==> src/rtl/freq_meas_pkg.sv <==
// Shared constants for the frequency-measurement sequencer: gate encoding,
// Hz-per-count multipliers and FSM state codes.
package freq_meas_pkg;

  localparam logic GATE_FAST = 1'b1;
  localparam logic GATE_SLOW = 1'b0;

  // Hz per count: 1 / 50 us and 1 / 50 ms
  localparam logic [15:0] FAST_MULT = 16'd20000;
  localparam logic [15:0] SLOW_MULT = 16'd20;

  typedef logic [3:0] state_t;

  localparam state_t ST_IDLE    = 4'd0;
  localparam state_t ST_CLEAR   = 4'd1;
  localparam state_t ST_ARM     = 4'd2;
  localparam state_t ST_WAIT    = 4'd3;
  localparam state_t ST_SETTLE  = 4'd4;
  localparam state_t ST_CAPTURE = 4'd5;
  localparam state_t ST_SCALE   = 4'd6;
  localparam state_t ST_RANGE   = 4'd7;
  localparam state_t ST_NEXT    = 4'd8;

endpackage

==> src/rtl/sync_2ff.sv <==
// Two-flop synchroniser for a single asynchronous level.
module sync_2ff (
  input  logic i_clk,
  input  logic i_rst_n,
  input  logic i_d,
  output logic o_q
);

  logic r_meta;
  logic r_sync;

  // Metastability filter: first flop may go metastable, second resolves it.
  always_ff @(posedge i_clk or negedge i_rst_n) begin
    if (!i_rst_n) begin
      r_meta <= 1'b0;
      r_sync <= 1'b0;
    end else begin
      r_meta <= i_d;
      r_sync <= r_meta;
    end
  end

  assign o_q = r_sync;

endmodule

==> src/rtl/freq_meas_ctrl.sv <==
// Sequencer and result stage behind the gate counter: clear, arm, wait for done,
// capture, scale to Hz, auto-range and publish with a one-cycle valid pulse.
module freq_meas_ctrl
  import freq_meas_pkg::*;
#(
  parameter int unsigned CLR_CYCLES     = 32'd4,
  parameter int unsigned SETTLE_CYCLES  = 32'd2,
  parameter int unsigned TIMEOUT_CYCLES = 32'd4000000,
  parameter int unsigned LOW_THRESH     = 32'd100,
  parameter int unsigned HIGH_THRESH    = 32'd1000000
) (
  input  logic        ref_clk_20M,
  input  logic        cnt_clr,
  input  logic        start,
  input  logic        continuous,
  input  logic        auto_range,
  input  logic        gate_man,
  input  logic        done_in,
  input  logic [31:0] cnt_in,
  output logic        meas_clr_n,
  output logic        gate_sel,
  output logic        busy,
  output logic        freq_valid,
  output logic [31:0] freq_hz,
  output logic [31:0] raw_count,
  output logic        gate_used,
  output logic        ovf,
  output logic        timeout
);

  localparam logic [7:0]  CLR_LAST    = 8'(CLR_CYCLES - 32'd1);
  localparam logic [7:0]  SETTLE_LAST = 8'(SETTLE_CYCLES - 32'd1);
  localparam logic [31:0] TO_LAST     = 32'(TIMEOUT_CYCLES - 32'd1);

  state_t      r_state;
  logic        r_range;
  logic        r_gate;
  logic        r_clr_n;
  logic        r_busy;
  logic        r_valid;
  logic [31:0] r_freq_hz;
  logic [31:0] r_raw_count;
  logic        r_gate_used;
  logic        r_ovf;
  logic        r_timeout;
  logic [31:0] r_raw;
  logic [31:0] r_calc_freq;
  logic        r_calc_ovf;
  logic [7:0]  r_step;
  logic [31:0] r_wait;

  logic        w_done_s;
  logic        w_gate_next;
  logic [15:0] w_mult;
  logic [47:0] w_product;

  sync_2ff u_done_sync (
    .i_clk   (ref_clk_20M),
    .i_rst_n (cnt_clr),
    .i_d     (done_in),
    .o_q     (w_done_s)
  );

  assign w_gate_next = auto_range ? r_range : gate_man;
  assign w_mult      = (r_gate == GATE_FAST) ? FAST_MULT : SLOW_MULT;
  assign w_product   = {16'd0, r_raw} * {32'd0, w_mult};

  // Measurement sequencer; every output is a register updated here.
  always_ff @(posedge ref_clk_20M or negedge cnt_clr) begin
    if (!cnt_clr) begin
      r_state     <= ST_IDLE;
      r_range     <= GATE_FAST;
      r_gate      <= GATE_FAST;
      r_clr_n     <= 1'b0;
      r_busy      <= 1'b0;
      r_valid     <= 1'b0;
      r_freq_hz   <= 32'd0;
      r_raw_count <= 32'd0;
      r_gate_used <= GATE_FAST;
      r_ovf       <= 1'b0;
      r_timeout   <= 1'b0;
      r_raw       <= 32'd0;
      r_calc_freq <= 32'd0;
      r_calc_ovf  <= 1'b0;
      r_step      <= 8'd0;
      r_wait      <= 32'd0;
    end else begin
      r_valid <= 1'b0;
      case (r_state)
        ST_IDLE: begin
          r_clr_n <= 1'b0;
          if (start) begin
            r_state <= ST_CLEAR;
            r_busy  <= 1'b1;
            r_gate  <= w_gate_next;
            r_step  <= CLR_LAST;
          end
        end
        ST_CLEAR: begin
          if (r_step == 8'd0) begin
            r_state <= ST_ARM;
            r_clr_n <= 1'b1;
          end else begin
            r_step <= r_step - 8'd1;
          end
        end
        ST_ARM: begin
          r_wait  <= 32'd0;
          r_state <= ST_WAIT;
        end
        ST_WAIT: begin
          if (w_done_s) begin
            r_state <= ST_SETTLE;
            r_step  <= SETTLE_LAST;
          end else if (r_wait == TO_LAST) begin
            r_freq_hz   <= 32'd0;
            r_raw_count <= 32'd0;
            r_ovf       <= 1'b0;
            r_timeout   <= 1'b1;
            r_valid     <= 1'b1;
            r_state     <= ST_NEXT;
          end else begin
            r_wait <= r_wait + 32'd1;
          end
        end
        ST_SETTLE: begin
          if (r_step == 8'd0) begin
            r_state <= ST_CAPTURE;
          end else begin
            r_step <= r_step - 8'd1;
          end
        end
        ST_CAPTURE: begin
          r_raw   <= cnt_in;
          r_state <= ST_SCALE;
        end
        ST_SCALE: begin
          if (w_product[47:32] != 16'd0) begin
            r_calc_freq <= 32'hFFFF_FFFF;
            r_calc_ovf  <= 1'b1;
          end else begin
            r_calc_freq <= w_product[31:0];
            r_calc_ovf  <= 1'b0;
          end
          r_state <= ST_RANGE;
        end
        ST_RANGE: begin
          // Once the gate is slow this branch cannot fire again, so at most one re-measure.
          if (auto_range && (r_gate == GATE_FAST) && (r_raw < LOW_THRESH)) begin
            r_range <= GATE_SLOW;
            r_gate  <= GATE_SLOW;
            r_clr_n <= 1'b0;
            r_step  <= CLR_LAST;
            r_state <= ST_CLEAR;
          end else begin
            if (auto_range && (r_gate == GATE_SLOW) && (r_raw > HIGH_THRESH)) begin
              r_range <= GATE_FAST;
            end else begin
              r_range <= r_range;
            end
            r_freq_hz   <= r_calc_freq;
            r_raw_count <= r_raw;
            r_gate_used <= r_gate;
            r_ovf       <= r_calc_ovf;
            r_timeout   <= 1'b0;
            r_valid     <= 1'b1;
            r_state     <= ST_NEXT;
          end
        end
        ST_NEXT: begin
          r_clr_n <= 1'b0;
          if (continuous) begin
            r_gate  <= w_gate_next;
            r_step  <= CLR_LAST;
            r_state <= ST_CLEAR;
          end else begin
            r_busy  <= 1'b0;
            r_state <= ST_IDLE;
          end
        end
        default: begin
          r_clr_n <= 1'b0;
          r_busy  <= 1'b0;
          r_state <= ST_IDLE;
        end
      endcase
    end
  end

  assign meas_clr_n = r_clr_n;
  assign gate_sel   = r_gate;
  assign busy       = r_busy;
  assign freq_valid = r_valid;
  assign freq_hz    = r_freq_hz;
  assign raw_count  = r_raw_count;
  assign gate_used  = r_gate_used;
  assign ovf        = r_ovf;
  assign timeout    = r_timeout;

endmodule

==> config.mk <==
export PLATFORM = ihp-sg13g2
export DESIGN_NAME = freq_meas_ctrl
export DESIGN_NICKNAME = d
export VERILOG_FILES = /design/src/rtl/freq_meas_pkg.sv /design/src/rtl/sync_2ff.sv /design/src/rtl/freq_meas_ctrl.sv
export SDC_FILE = /design/constraint.sdc
export NUM_CORES = 1
export LEC_CHECK = 0
export BUFFER_PORTS_ARGS = -buffer_cell sg13g2_buf_4
export CAP_MARGIN = 20
export CORE_MARGIN = 20
export CORE_UTILIZATION = 58
export CTS_CLUSTER_DIAMETER = 100
export DETAILED_ROUTE_END_ITERATION = 16
export MAX_ROUTING_LAYER = Metal4
export PLACE_DENSITY = 0.89
export SLEW_MARGIN = 15
export SYNTH_ARGS = -nofsm -noshare
export SYNTH_HDL_FRONTEND = slang
export SYNTH_SLANG_ARGS = --single-unit
==> constraint.sdc <==
create_clock -name ref_clk_20M -period 3.2 [get_ports ref_clk_20M]
set_input_delay 0.32 -clock ref_clk_20M [delete_from_list [all_inputs] [get_ports ref_clk_20M]]
set_output_delay 0.32 -clock ref_clk_20M [all_outputs]
set_load 0.05 [all_outputs]
# Word level (Yosys, flattened, before mapping)
# Cells that the tools add are included.
# Widths: inputs -> output; s select.
# word_totals
register_bits	183
in_bits	39
output_inout_bits	71
elab_cells	123
# classes
addsub	2
multipliers	1
n_lt_le_gt_ge	2
eq_ne	22
muxes	50
bitwise	4
reduce_logical	24
# op_table
cell	n
$mux 32	7
$pmux 32 s2	3
$mul 32x15->47	1
$mux 8	5
$pmux 8 s5	1
$pmux 4 s9	1
$add 32x1->32 const B	1
$eq 32x22->1 const B	1
$gt 32x20->1 const B	1
$lt 32x7->1 const B	1
$mux 4	6
$ne 2x2->1 const B	11
$mux 1	20
$eq 4x3->1 const B	4
$reduce_bool 16->1	1
$mux 15	1
$reduce_and 4->1	3
$pmux 1 s3	3
$reduce_and 3->1	3
$eq 4x2->1 const B	2
$logic_not 8->1	1
$sub 8x1->8 const B	1
$reduce_or 7->1	1
$pmux 1 s2	3
14 further kinds	23

# Logic depth before layout (Yosys ltp)
# Gate-level depths: netlist of the first run.
# depth
ltp_word	5
mapped_depth	26
depth_no_buf	16

# By module
# A second synthesis of the first run with hierarchy kept.
# hier_totals
cells_unflattened	2792
area_unflattened_um2	35505.6
# modules_own_cells
mod	instances	cells_each	area_each_um2	seq_area_each_um2
freq_meas_ctrl	1	2790	35407.6	8671.0
sync_2ff	1	2	98.0	98.0

# Least setup slack after synthesis of the first run
# No wires, ideal clock.
# synth_path
path_type	register -> register
from	reg r_raw[16]
to	reg r_calc_freq[10]
setup_ps	128
arrival_time_ps	2898
required_ps	3072
setup_slack_ps	173
stages_incl_launch_ff	24
n_path_buf	7
period_less_slack_ps	3027
path_cell_list	dfrbpq_1 -> buf_8 -> xnor2_1 -> mux2_1 -> a221oi_1 -> nor3_2 -> or3_1 -> buf_4 -> a21o_1 -> buf_4 -> and4_1 -> buf_2 -> a221oi_1 -> nand4_1 -> buf_2 -> a21o_1 -> a21o_1 -> nor2b_1 -> a21o_1 -> a221oi_1 -> and4_1 -> buf_8 -> buf_16 -> a22oi_1
# synth_between
elab_chain_cells	3
# synth_lines
item	line_no	source
start, declared	freq_meas_ctrl.sv:46	logic [31:0] r_raw;
start signal, assigned	freq_meas_ctrl.sv:134	r_raw <= cnt_in;
$mul 32x15->47	freq_meas_ctrl.sv:66	assign w_product = {16'd0, r_raw} * {32'd0, w_mult};
$reduce_bool 16->1	freq_meas_ctrl.sv:138	if (w_product[47:32] != 16'd0) begin
$mux 32	freq_meas_ctrl.sv:138	
end signal, assigned	freq_meas_ctrl.sv:142	r_calc_freq <= w_product[31:0];
end, declared	freq_meas_ctrl.sv:47	logic [31:0] r_calc_freq;
# Every way passes these cells.
# A chain may end at the register's enable or synchronous reset.

# Final worst setup path of the first run
# layout_path
from	reg r_raw[12]
to	reg r_calc_freq[16]
# layout_between
elab_chain_cells	3
# layout_lines
item	line_no
$mul 32x15->47 *	freq_meas_ctrl.sv:66
$reduce_bool 16->1	freq_meas_ctrl.sv:138
$mux 32 *	freq_meas_ctrl.sv:138
# Every way passes the cells marked *; elsewhere a longest branch is shown, timed or not.

==> flow_metrics.tcl, run 1 <==
set metrics [dict create \
    run_status "finished, violations left" \
    violations "fanout limit, setup timing" \
    register_area_sq_um 8810 \
    synth_top_cells_by_area "dfrbpq_1 (23%), xnor2_1 (6.1%), a22oi_1 (5.0%), o21ai_1 (4.6%), xor2_1 (4.5%)" \
    finalSetupViolCount 31 \
    avgSynthCellArea_sq_um 12.6 \
    finalSetupTns_ns -5.20 \
    synthToLayoutAreaGrowth_pct 17.0 \
    cts.reportedPaths.clkPinSlew_ns 0.03 \
    yosysTopAreaCell "dfrbpq_1" \
    grt_max_degree 17 \
    critical-path-top-delay-family "simple AND/OR/NAND/NOR gates" \
    dpl.hpwl_microns 72300 \
    fin_worst_skew_ns 0.0165 \
    nFillCells 2762 \
    netlist.area_leader.share 0.234 \
    cts_tree "built" \
    cts-buffers-inserted 49 \
    dr_wl_metal3_microns 40300 \
    grt_usage 0.187 \
    start_util 0.593 \
    highest_layer "Metal4" \
    worst-setup-path-type "register to register" \
    fin_ws_ns -0.207 \
    fin_crit_sh 1.06 \
    hold_path.class "input pin to register" \
    overflow 0 \
    finalNetCount 3617 \
    synth.most_common_cell "nor2_1" \
    drtIter0Drc 2637 \
    synth_common_cells "nor2_1 (225), nand2_1 (224), buf_1 (198)" \
    multi_input_area_sq_um 23700 \
    max_slew_margin 0.656 \
    grt_pass1_vias 22400 \
    worstSkewPairLatency_ns 0.40 \
    cts.path.max_buffers 3 \
    grt_pass1_wl_microns 144000 \
    netlist_area_sq_um 37500 \
    io_pins 110 \
    worst_path_largest_cell_delay_ns 0.27 \
    max_freq_mhz 293 \
    cp.required_ns 3.45 \
    synth-compound-area-share 0.204 \
    synth_seq_cells 179 \
    synthFlopType "dfrbpq_1" \
    drv_fanout 1 \
    cp_slowest_cell "nand4_1" \
    metal4_length_microns 13000 \
    synth_comb_area_leader "simple AND/OR/NAND/NOR gates" \
    drive_gt1_frac 0.131 \
    slew_violations 0 \
    muxShareOfSynthArea 0.0228 \
    arrival_ns 3.66 \
    die_h_microns 294 \
    path_buf_inv 9 \
    viasPerCell 7.06 \
    cts.sinks 179 \
    synth-simple-area-share 0.289 \
    wire_per_inst_microns 27.5 \
    min_period_ns 3.41 \
    whs_ns 0.0830 \
    dieArea_sq_um 86700 \
    dr.pass1.iters 7 \
    tightestPinTransition_ns 0.862 \
    max-cap-violations 0 \
    coreArea_sq_um 63300 \
    ant_nets 0 \
    crit_path_start_kind "register" \
    worstSetupEndpointType "register" \
    taps 0 \
    htree_levels 5 \
    drc 0 \
    metal2_length_microns 45300 \
    synth_xor_area_frac 0.106 \
    r2r_slack_ns -0.21 \
    syn_inst 2969 \
    dp_slack_ns -0.297 \
    routed_wl_microns 98600 \
    rows 66 \
    root_buffer "buf_8" \
    antenna_found_initial 0 \
    utilization 0.693 \
    crit_fanout 8 \
    syn_nets 3008 \
    finalHoldViolCount 0 \
    rsz0062_at_grt "true" \
    yosysSeqAreaShare 0.234 \
    yosys_warnings 1 \
    dr_total_vias 25300 \
    n_antenna_cell 0 \
    portBuffers 109 \
    place_congestion 0.643 \
    die_w_microns 294 \
    yosys.cell_types.count 37 \
    cp_common_cell "buf_1" \
]
metal layers:
metal   vias to the layer above  global-route usage
Metal5                        -                   -
Metal4                        0              0.0123
Metal3                     2250               0.203
Metal2                    11500               0.341
Metal1                    11500                   -
cell usage in the layout, fill, tap and decap left out, types with 9 or more instances in the layout:
| master | n |
|---|---|
| a21o_1 | 90 |
| a21oi_1 | 155 |
| a21oi_2 | 20 |
| a221oi_1 | 86 |
| a22oi_1 | 174 |
| and2_1 | 99 |
| and3_1 | 40 |
| and4_1 | 28 |
| buf_1 | 638 |
| buf_16 | 17 |
| buf_2 | 127 |
| buf_4 | 134 |
| buf_8 | 84 |
| dfrbpq_1 | 157 |
| dfrbpq_2 | 22 |
| inv_1 | 169 |
| mux2_1 | 41 |
| nand2_1 | 218 |
| nand2b_1 | 90 |
| nand3_1 | 104 |
| nand3b_1 | 18 |
| nand4_1 | 49 |
| nor2_1 | 214 |
| nor2_2 | 16 |
| nor2b_1 | 67 |
| nor3_1 | 80 |
| nor3_2 | 9 |
| nor4_1 | 27 |
| o21ai_1 | 192 |
| or2_1 | 55 |
| or3_1 | 35 |
| or4_1 | 16 |
| xnor2_1 | 159 |
| xor2_1 | 116 |
worst min-delay path, cell delays in order:
cell	delay (ns)
buf_4	0.06
nand2_1	0.03
o21ai_1	0.04
metrics by stage:
step	instance area, sq um	cells
floorplan	37500	2969
global placement	40300	3361
detailed placement	40300	3362
CTS	42500	3471
global route	43900	3589
finish	43900	3589
sequential cells by signal (all words and copies together), names as in the netlist:
register / flops
busy: 1
freq_hz: 31
freq_valid: 1
gate_sel: 1
gate_used: 1
meas_clr_n: 1
r_calc_freq: 31
r_range: 1
r_raw: 32
r_state: 4
r_step: 8
r_wait: 32
raw_count: 32
timeout: 1
u_done_sync.o_q: 1
u_done_sync.r_meta: 1
final timing paths:
kind | start | endpoint | depth (start not counted)
max | r_raw[12] | r_calc_freq[16] | 25
min | cnt_in[19] | r_raw[19] | 3
max reg2reg | r_raw[12] | r_calc_freq[16] | 25
min reg2reg | u_done_sync.r_meta | u_done_sync.o_q | 0
max in group asynchronous | cnt_clr | r_calc_freq[10] | 5
min in group asynchronous | cnt_clr | raw_count[23] | 1
cell families after synthesis:
| family | count (synthesis) |
|---|---|
| compound gates | 720 |
| xor+xnor | 275 |
| buf+inv | 552 |
| flops | 179 |
| mux | 46 |
| simple gates | 1197 |
layout make-up:
cell class / count / share of cell area
inverters: 158 / 0.0197
multi-input cells: 2238 / 0.539
clock buffers: 49 / 0.0342
clock inverters: 13 / 0.00161
flip-flops and latches: 179 / 0.201
repair buffers: 952 / 0.205
repair_timing:
action                                  4_1_cts  5_1_grt
gates resized for setup                      48      139
hold endpoints to repair                      1        0
pin swaps                                    51      160
endpoints found under the setup margin       31       31
hold buffers                                  1        0
cloned                                        0        0
setup buffers                                46      119
Power of run 1 is not shown: default switching activity piles up to over one toggle a cycle in this logic, so the estimate is an artifact.
==> run 2, diff against run 1 <==
--- a/config.mk
+++ b/config.mk
@@ -12,7 +12,7 @@
 export CTS_CLUSTER_DIAMETER = 100
 export DETAILED_ROUTE_END_ITERATION = 16
 export MAX_ROUTING_LAYER = Metal4
-export PLACE_DENSITY = 0.89
+export PLACE_DENSITY = 0.88
 export SLEW_MARGIN = 15
 export SYNTH_ARGS = -nofsm -noshare
 export SYNTH_HDL_FRONTEND = slang
==> flow_metrics.tcl, run 2 (synthesis gave the netlist of run 1 again) <==
set metrics [dict create \
    cts.sinks 179 \
    final_cells 3420 \
    crit_chain "buf_4 -> xnor2_1 -> xor2_1 -> and4_2 -> or3_1 -> a21o_1 -> and2_1 -> mux2_1 -> or2_1 -> a221oi_1 -> nand4_1 -> buf_2 -> a21o_1 -> nor2b_1 -> a21o_1 -> a221oi_1 -> and4_1 -> buf_2 -> buf_8 -> a22oi_1" \
    fin_area_sq_um 42200 \
    finalSetupViolCount 31 \
    nFillCells 3018 \
    start_util 0.593 \
    dpl.hpwl_microns 71100 \
    n_antenna_cell 0 \
    grt_pass1_wl_microns 141000 \
    grt_usage 0.185 \
    cp-startpoint "r_raw[20]" \
    wire_per_inst_microns 27.4 \
    drtIter0Drc 2333 \
    htree_levels 5 \
    slew_violations 0 \
    worstSkewPairLatency_ns 0.39 \
    fin_crit_sh 1.04 \
    die_h_microns 294 \
    finalHoldViolCount 0 \
    cp_common_cell "a21o_1" \
    r2r_slack_ns -0.13 \
    min_from "cnt_in[4]" \
    r2r-start "r_raw[20]" \
    worst_path_largest_cell_delay_ns 0.26 \
    synthToLayoutAreaGrowth_pct 12.5 \
    metal4_length_microns 11800 \
    rows 66 \
    dieArea_sq_um 86700 \
    viasPerCell 7.06 \
    drv_fanout 1 \
    arrival_ns 3.59 \
    routed_wl_microns 93600 \
    dr_total_vias 24200 \
    finalNetCount 3448 \
    overflow 0 \
    cts_tree "built" \
    io_pins 110 \
    max_slew_margin 0.619 \
    ant_nets 0 \
    taps 0 \
    max_freq_mhz 300 \
    r2r_cells 20 \
    whs_ns 0.0840 \
    cp.required_ns 3.46 \
    dr_wl_metal3_microns 38500 \
    portBuffers 109 \
    metal2_length_microns 43400 \
    grt_pass1_vias 21800 \
    min_period_ns 3.33 \
    hold_path.class "input pin to register" \
    run_status "finished, violations left" \
    tightestPinTransition_ns 0.955 \
    crit_path_start_kind "register" \
    worstSetupEndpointType "register" \
    cts.reportedPaths.clkPinSlew_ns 0.03 \
    place_congestion 0.672 \
    drive_gt1_frac 0.118 \
    cts-buffers-inserted 49 \
    place_area_sq_um 39300 \
    layout_common_cells "buf_1 (505), nor2_1 (219), nand2_1 (216)" \
    cts.path.max_buffers 3 \
    root_buffer "buf_8" \
    fin_ws_ns -0.128 \
    violations "fanout limit, setup timing" \
    crit_fanout 8 \
    dr.pass1.iters 5 \
    dp_slack_ns -0.119 \
    worst-setup-path-type "register to register" \
    coreArea_sq_um 63300 \
    cp_slowest_cell "and4_2" \
    drc 0 \
    placed_cells 3251 \
    layout_commonest_cell "buf_1" \
    die_w_microns 294 \
    endpoint "r_calc_freq[2]" \
    fin_worst_skew_ns 0.0130 \
    grt_max_degree 17 \
    max-cap-violations 0 \
    antenna_found_initial 0 \
    rsz0062_at_grt "true" \
    r2r_end "r_calc_freq[2]" \
]
-- run 2: cell count changes in the layout (fill, tap and decap cells not counted), moves of 8 or more --
| cell | previous run | this run |
|---|---|---|
| buf_1 | 638 | 505 |
| buf_8 | 84 | 63 |
| buf_2 | 127 | 111 |
| dfrbpq_1 | 157 | 165 |
| dfrbpq_2 | 22 | 14 |
-- run 2: area by class of cell --
cell class | instances | area, sq um | share of cell area
Sequential cell | 179 | 8790 | 0.208
Inverter | 158 | 873 | 0.0207
Timing Repair Buffer | 783 | 7430 | 0.176
Multi-Input combinational cell | 2238 | 23600 | 0.558
Clock inverter | 13 | 70.8 | 0.00167
Clock buffer | 49 | 1500 | 0.0356
-- run 2: worst min-delay path by stage --
stage,to,slack (ns),cells past startpoint
6_report,r_raw[4],0.08,3
4_1_cts,u_done_sync.r_meta,0.003,1
2_1_floorplan,u_done_sync.o_q,0.18,0
3_3_place_gp,u_done_sync.o_q,0.19,0
3_5_place_dp,u_done_sync.o_q,0.19,0
5_1_grt,r_raw[17],0.05,3
-- run 2: critical path, delay by kind of cell, from the launching register on --
family / cells / cell delay, ns
multiplexers: 1 / 0.20
buffers and inverters: 4 / 0.50
AND/OR/NAND/NOR: 7 / 1.07
flip-flops: 1 / 0.24
AO/OA/AOI/OAI: 6 / 0.81
XOR/XNOR: 2 / 0.37
-- run 2: routing by layer --
| metal | GRT usage | share of wire |
|---|---|---|
| Metal2 | 0.340 | 0.46 |
| Metal5 | - | 0 |
| Metal3 | 0.196 | 0.41 |
| Metal4 | 0.0146 | 0.13 |
-- run 2: through the flow --
stage                     utilization  TNS (ns)
after floorplan                     -         0
after global placement          0.620         0
after detailed placement        0.620     -2.59
after CTS                       0.650         0
after global routing            0.667     -8.00
final                           0.667     -3.19
-- run 2: repair_timing --
action,CTS,global route
gates cloned,0,0
setup buffers,26,80
hold buffers,0,1
endpoints found under the setup margin,31,31
hold endpoints to repair,0,1
resized for setup,31,101
pin swaps,36,135
Power of run 2 is left out for the same reason.
==> run 3, diff against run 2 <==
--- a/config.mk
+++ b/config.mk
@@ -11,6 +11,7 @@
 export CORE_UTILIZATION = 58
 export CTS_CLUSTER_DIAMETER = 100
 export DETAILED_ROUTE_END_ITERATION = 16
+export GPL_TIMING_DRIVEN = 0
 export MAX_ROUTING_LAYER = Metal4
 export PLACE_DENSITY = 0.88
 export SLEW_MARGIN = 15
==> flow_metrics.tcl, run 3 (synthesis gave the netlist of run 1 again) <==
set metrics [dict create \
    cts-buffers-inserted 49 \
    worstSkewPairLatency_ns 0.42 \
    cp.required_ns 3.47 \
    nFillCells 2522 \
    htree_levels 5 \
    multi_input_area_sq_um 23700 \
    antenna_found_initial 0 \
    metal2_length_microns 49300 \
    grt_pass1_wl_microns 176000 \
    portBuffers 109 \
    io_pins 110 \
    cp-startpoint "r_raw[9]" \
    cp_slowest_cell "xor2_1" \
    crit_fanout 8 \
    layout_common_cells "buf_1 (480), nand2_1 (217), nor2_1 (214)" \
    fin_worst_skew_ns 0.0368 \
    fin_crit_sh 1.27 \
    grt_pass1_vias 24000 \
    run_status "finished, violations left" \
    dr.pass1.iters 17 \
    utilization 0.743 \
    root_buffer "buf_8" \
    coreArea_sq_um 63300 \
    wire_per_inst_microns 35.9 \
    rows 66 \
    max_slew_margin 0.817 \
    min_period_ns 4.07 \
    tightestPinTransition_ns 0.458 \
    fin_ws_ns -0.869 \
    slew_violations 0 \
    cts.path.max_buffers 3 \
    worst-setup-path-type "register to register" \
    synthToLayoutAreaGrowth_pct 25.3 \
    hold_path.class "input pin to register" \
    r2r_cells 25 \
    finalNetCount 3642 \
    place_congestion 0.715 \
    grt_usage 0.240 \
    routed_wl_microns 130000 \
    violations "DRC, fanout limit, setup timing" \
    r2r_end "r_calc_freq[24]" \
    finalSetupTns_ns -25.71 \
    arrival_ns 4.34 \
    highest_layer "Metal4" \
    worstSetupEndpointType "register" \
    cts.reportedPaths.clkPinSlew_ns 0.03 \
    start_util 0.593 \
    grt_max_degree 17 \
    rsz0062_at_grt "true" \
    n_antenna_cell 0 \
    dr_wl_metal3_microns 53200 \
    die_w_microns 294 \
    register_area_sq_um 8780 \
    drv_fanout 1 \
    dr_total_vias 28100 \
    r2r-start "r_raw[9]" \
    cts_tree "built" \
    overflow 0 \
    dieArea_sq_um 86700 \
    drive_gt1_frac 0.175 \
    viasPerCell 7.76 \
    drtIter0Drc 4795 \
    die_h_microns 294 \
    ant_nets 0 \
    taps 0 \
    worst_path_largest_cell_delay_ns 0.35 \
    cts.sinks 179 \
    max_freq_mhz 246 \
    finalHoldViolCount 0 \
    drc 152 \
    crit_path_start_kind "register" \
    metal4_length_microns 27300 \
    r2r_slack_ns -0.87 \
    endpoint "r_calc_freq[24]" \
    max-cap-violations 0 \
    dpl.hpwl_microns 86200 \
    layout_commonest_cell "buf_1" \
    finalSetupViolCount 31 \
]
==> run 3: worst max-delay path, delay by kind of cell, from the launching register on <==
family | cells | cell delay [ns]
XOR/XNOR | 2 | 0.53
multiplexers | 2 | 0.29
flip-flops | 1 | 0.20
buffers and inverters | 10 | 1.14
AO/OA/AOI/OAI | 4 | 0.60
AND/OR/NAND/NOR | 7 | 1.09
==> run 3: stage by stage <==
step	area (sq um)	setup slack, ns	hold slack [ns]	instances
2_1_floorplan	37500	0.174	0.184	2969
3_3_place_gp	39100	-0.634	0.186	3078
3_5_place_dp	40600	-3.62	0.186	3280
4_1_cts	45400	-0.444	0.0118	3504
5_1_grt	47000	-1.00	0.0427	3614
6_report	47000	-0.869	0.0543	3614
==> run 3: layout make-up <==
type | instances | share of cell area
plain buffers | 377 | 0.107
clock buffers | 49 | 0.0320
clock inverters | 13 | 0.00150
inverters | 158 | 0.0189
multi-input cells | 2238 | 0.504
flip-flops and latches | 179 | 0.187
repair buffers | 600 | 0.150
==> run 3: how the worst min path moves through the flow <==
stage | from | end | slack (ns) | depth (start not counted)
after detailed placement | u_done_sync.r_meta | u_done_sync.o_q | 0.19 | 0
after global placement | u_done_sync.r_meta | u_done_sync.o_q | 0.19 | 0
after global routing | cnt_in[21] | r_raw[21] | 0.04 | 3
after CTS | done_in | u_done_sync.r_meta | 0.01 | 1
final | cnt_in[14] | r_raw[14] | 0.05 | 3
after floorplan | u_done_sync.r_meta | u_done_sync.o_q | 0.18 | 0
==> run 3: layer usage <==
| layer | track usage | vias up |
|---|---|---|
| Metal1 | - | 11600 |
| Metal2 | 0.412 | 12400 |
| Metal3 | 0.268 | 4027 |
| Metal4 | 0.0327 | 0 |
| Metal5 | - | - |
==> run 3: what timing repair did <==
item                                    CTS  global route
hold buffers                              0             1
pin swaps                               111           131
hold endpoints to repair                  0             1
endpoints found under the setup margin  108            64
setup buffers                           166           129
resized for setup                       310           144
Power of run 3 is left out for the same reason.
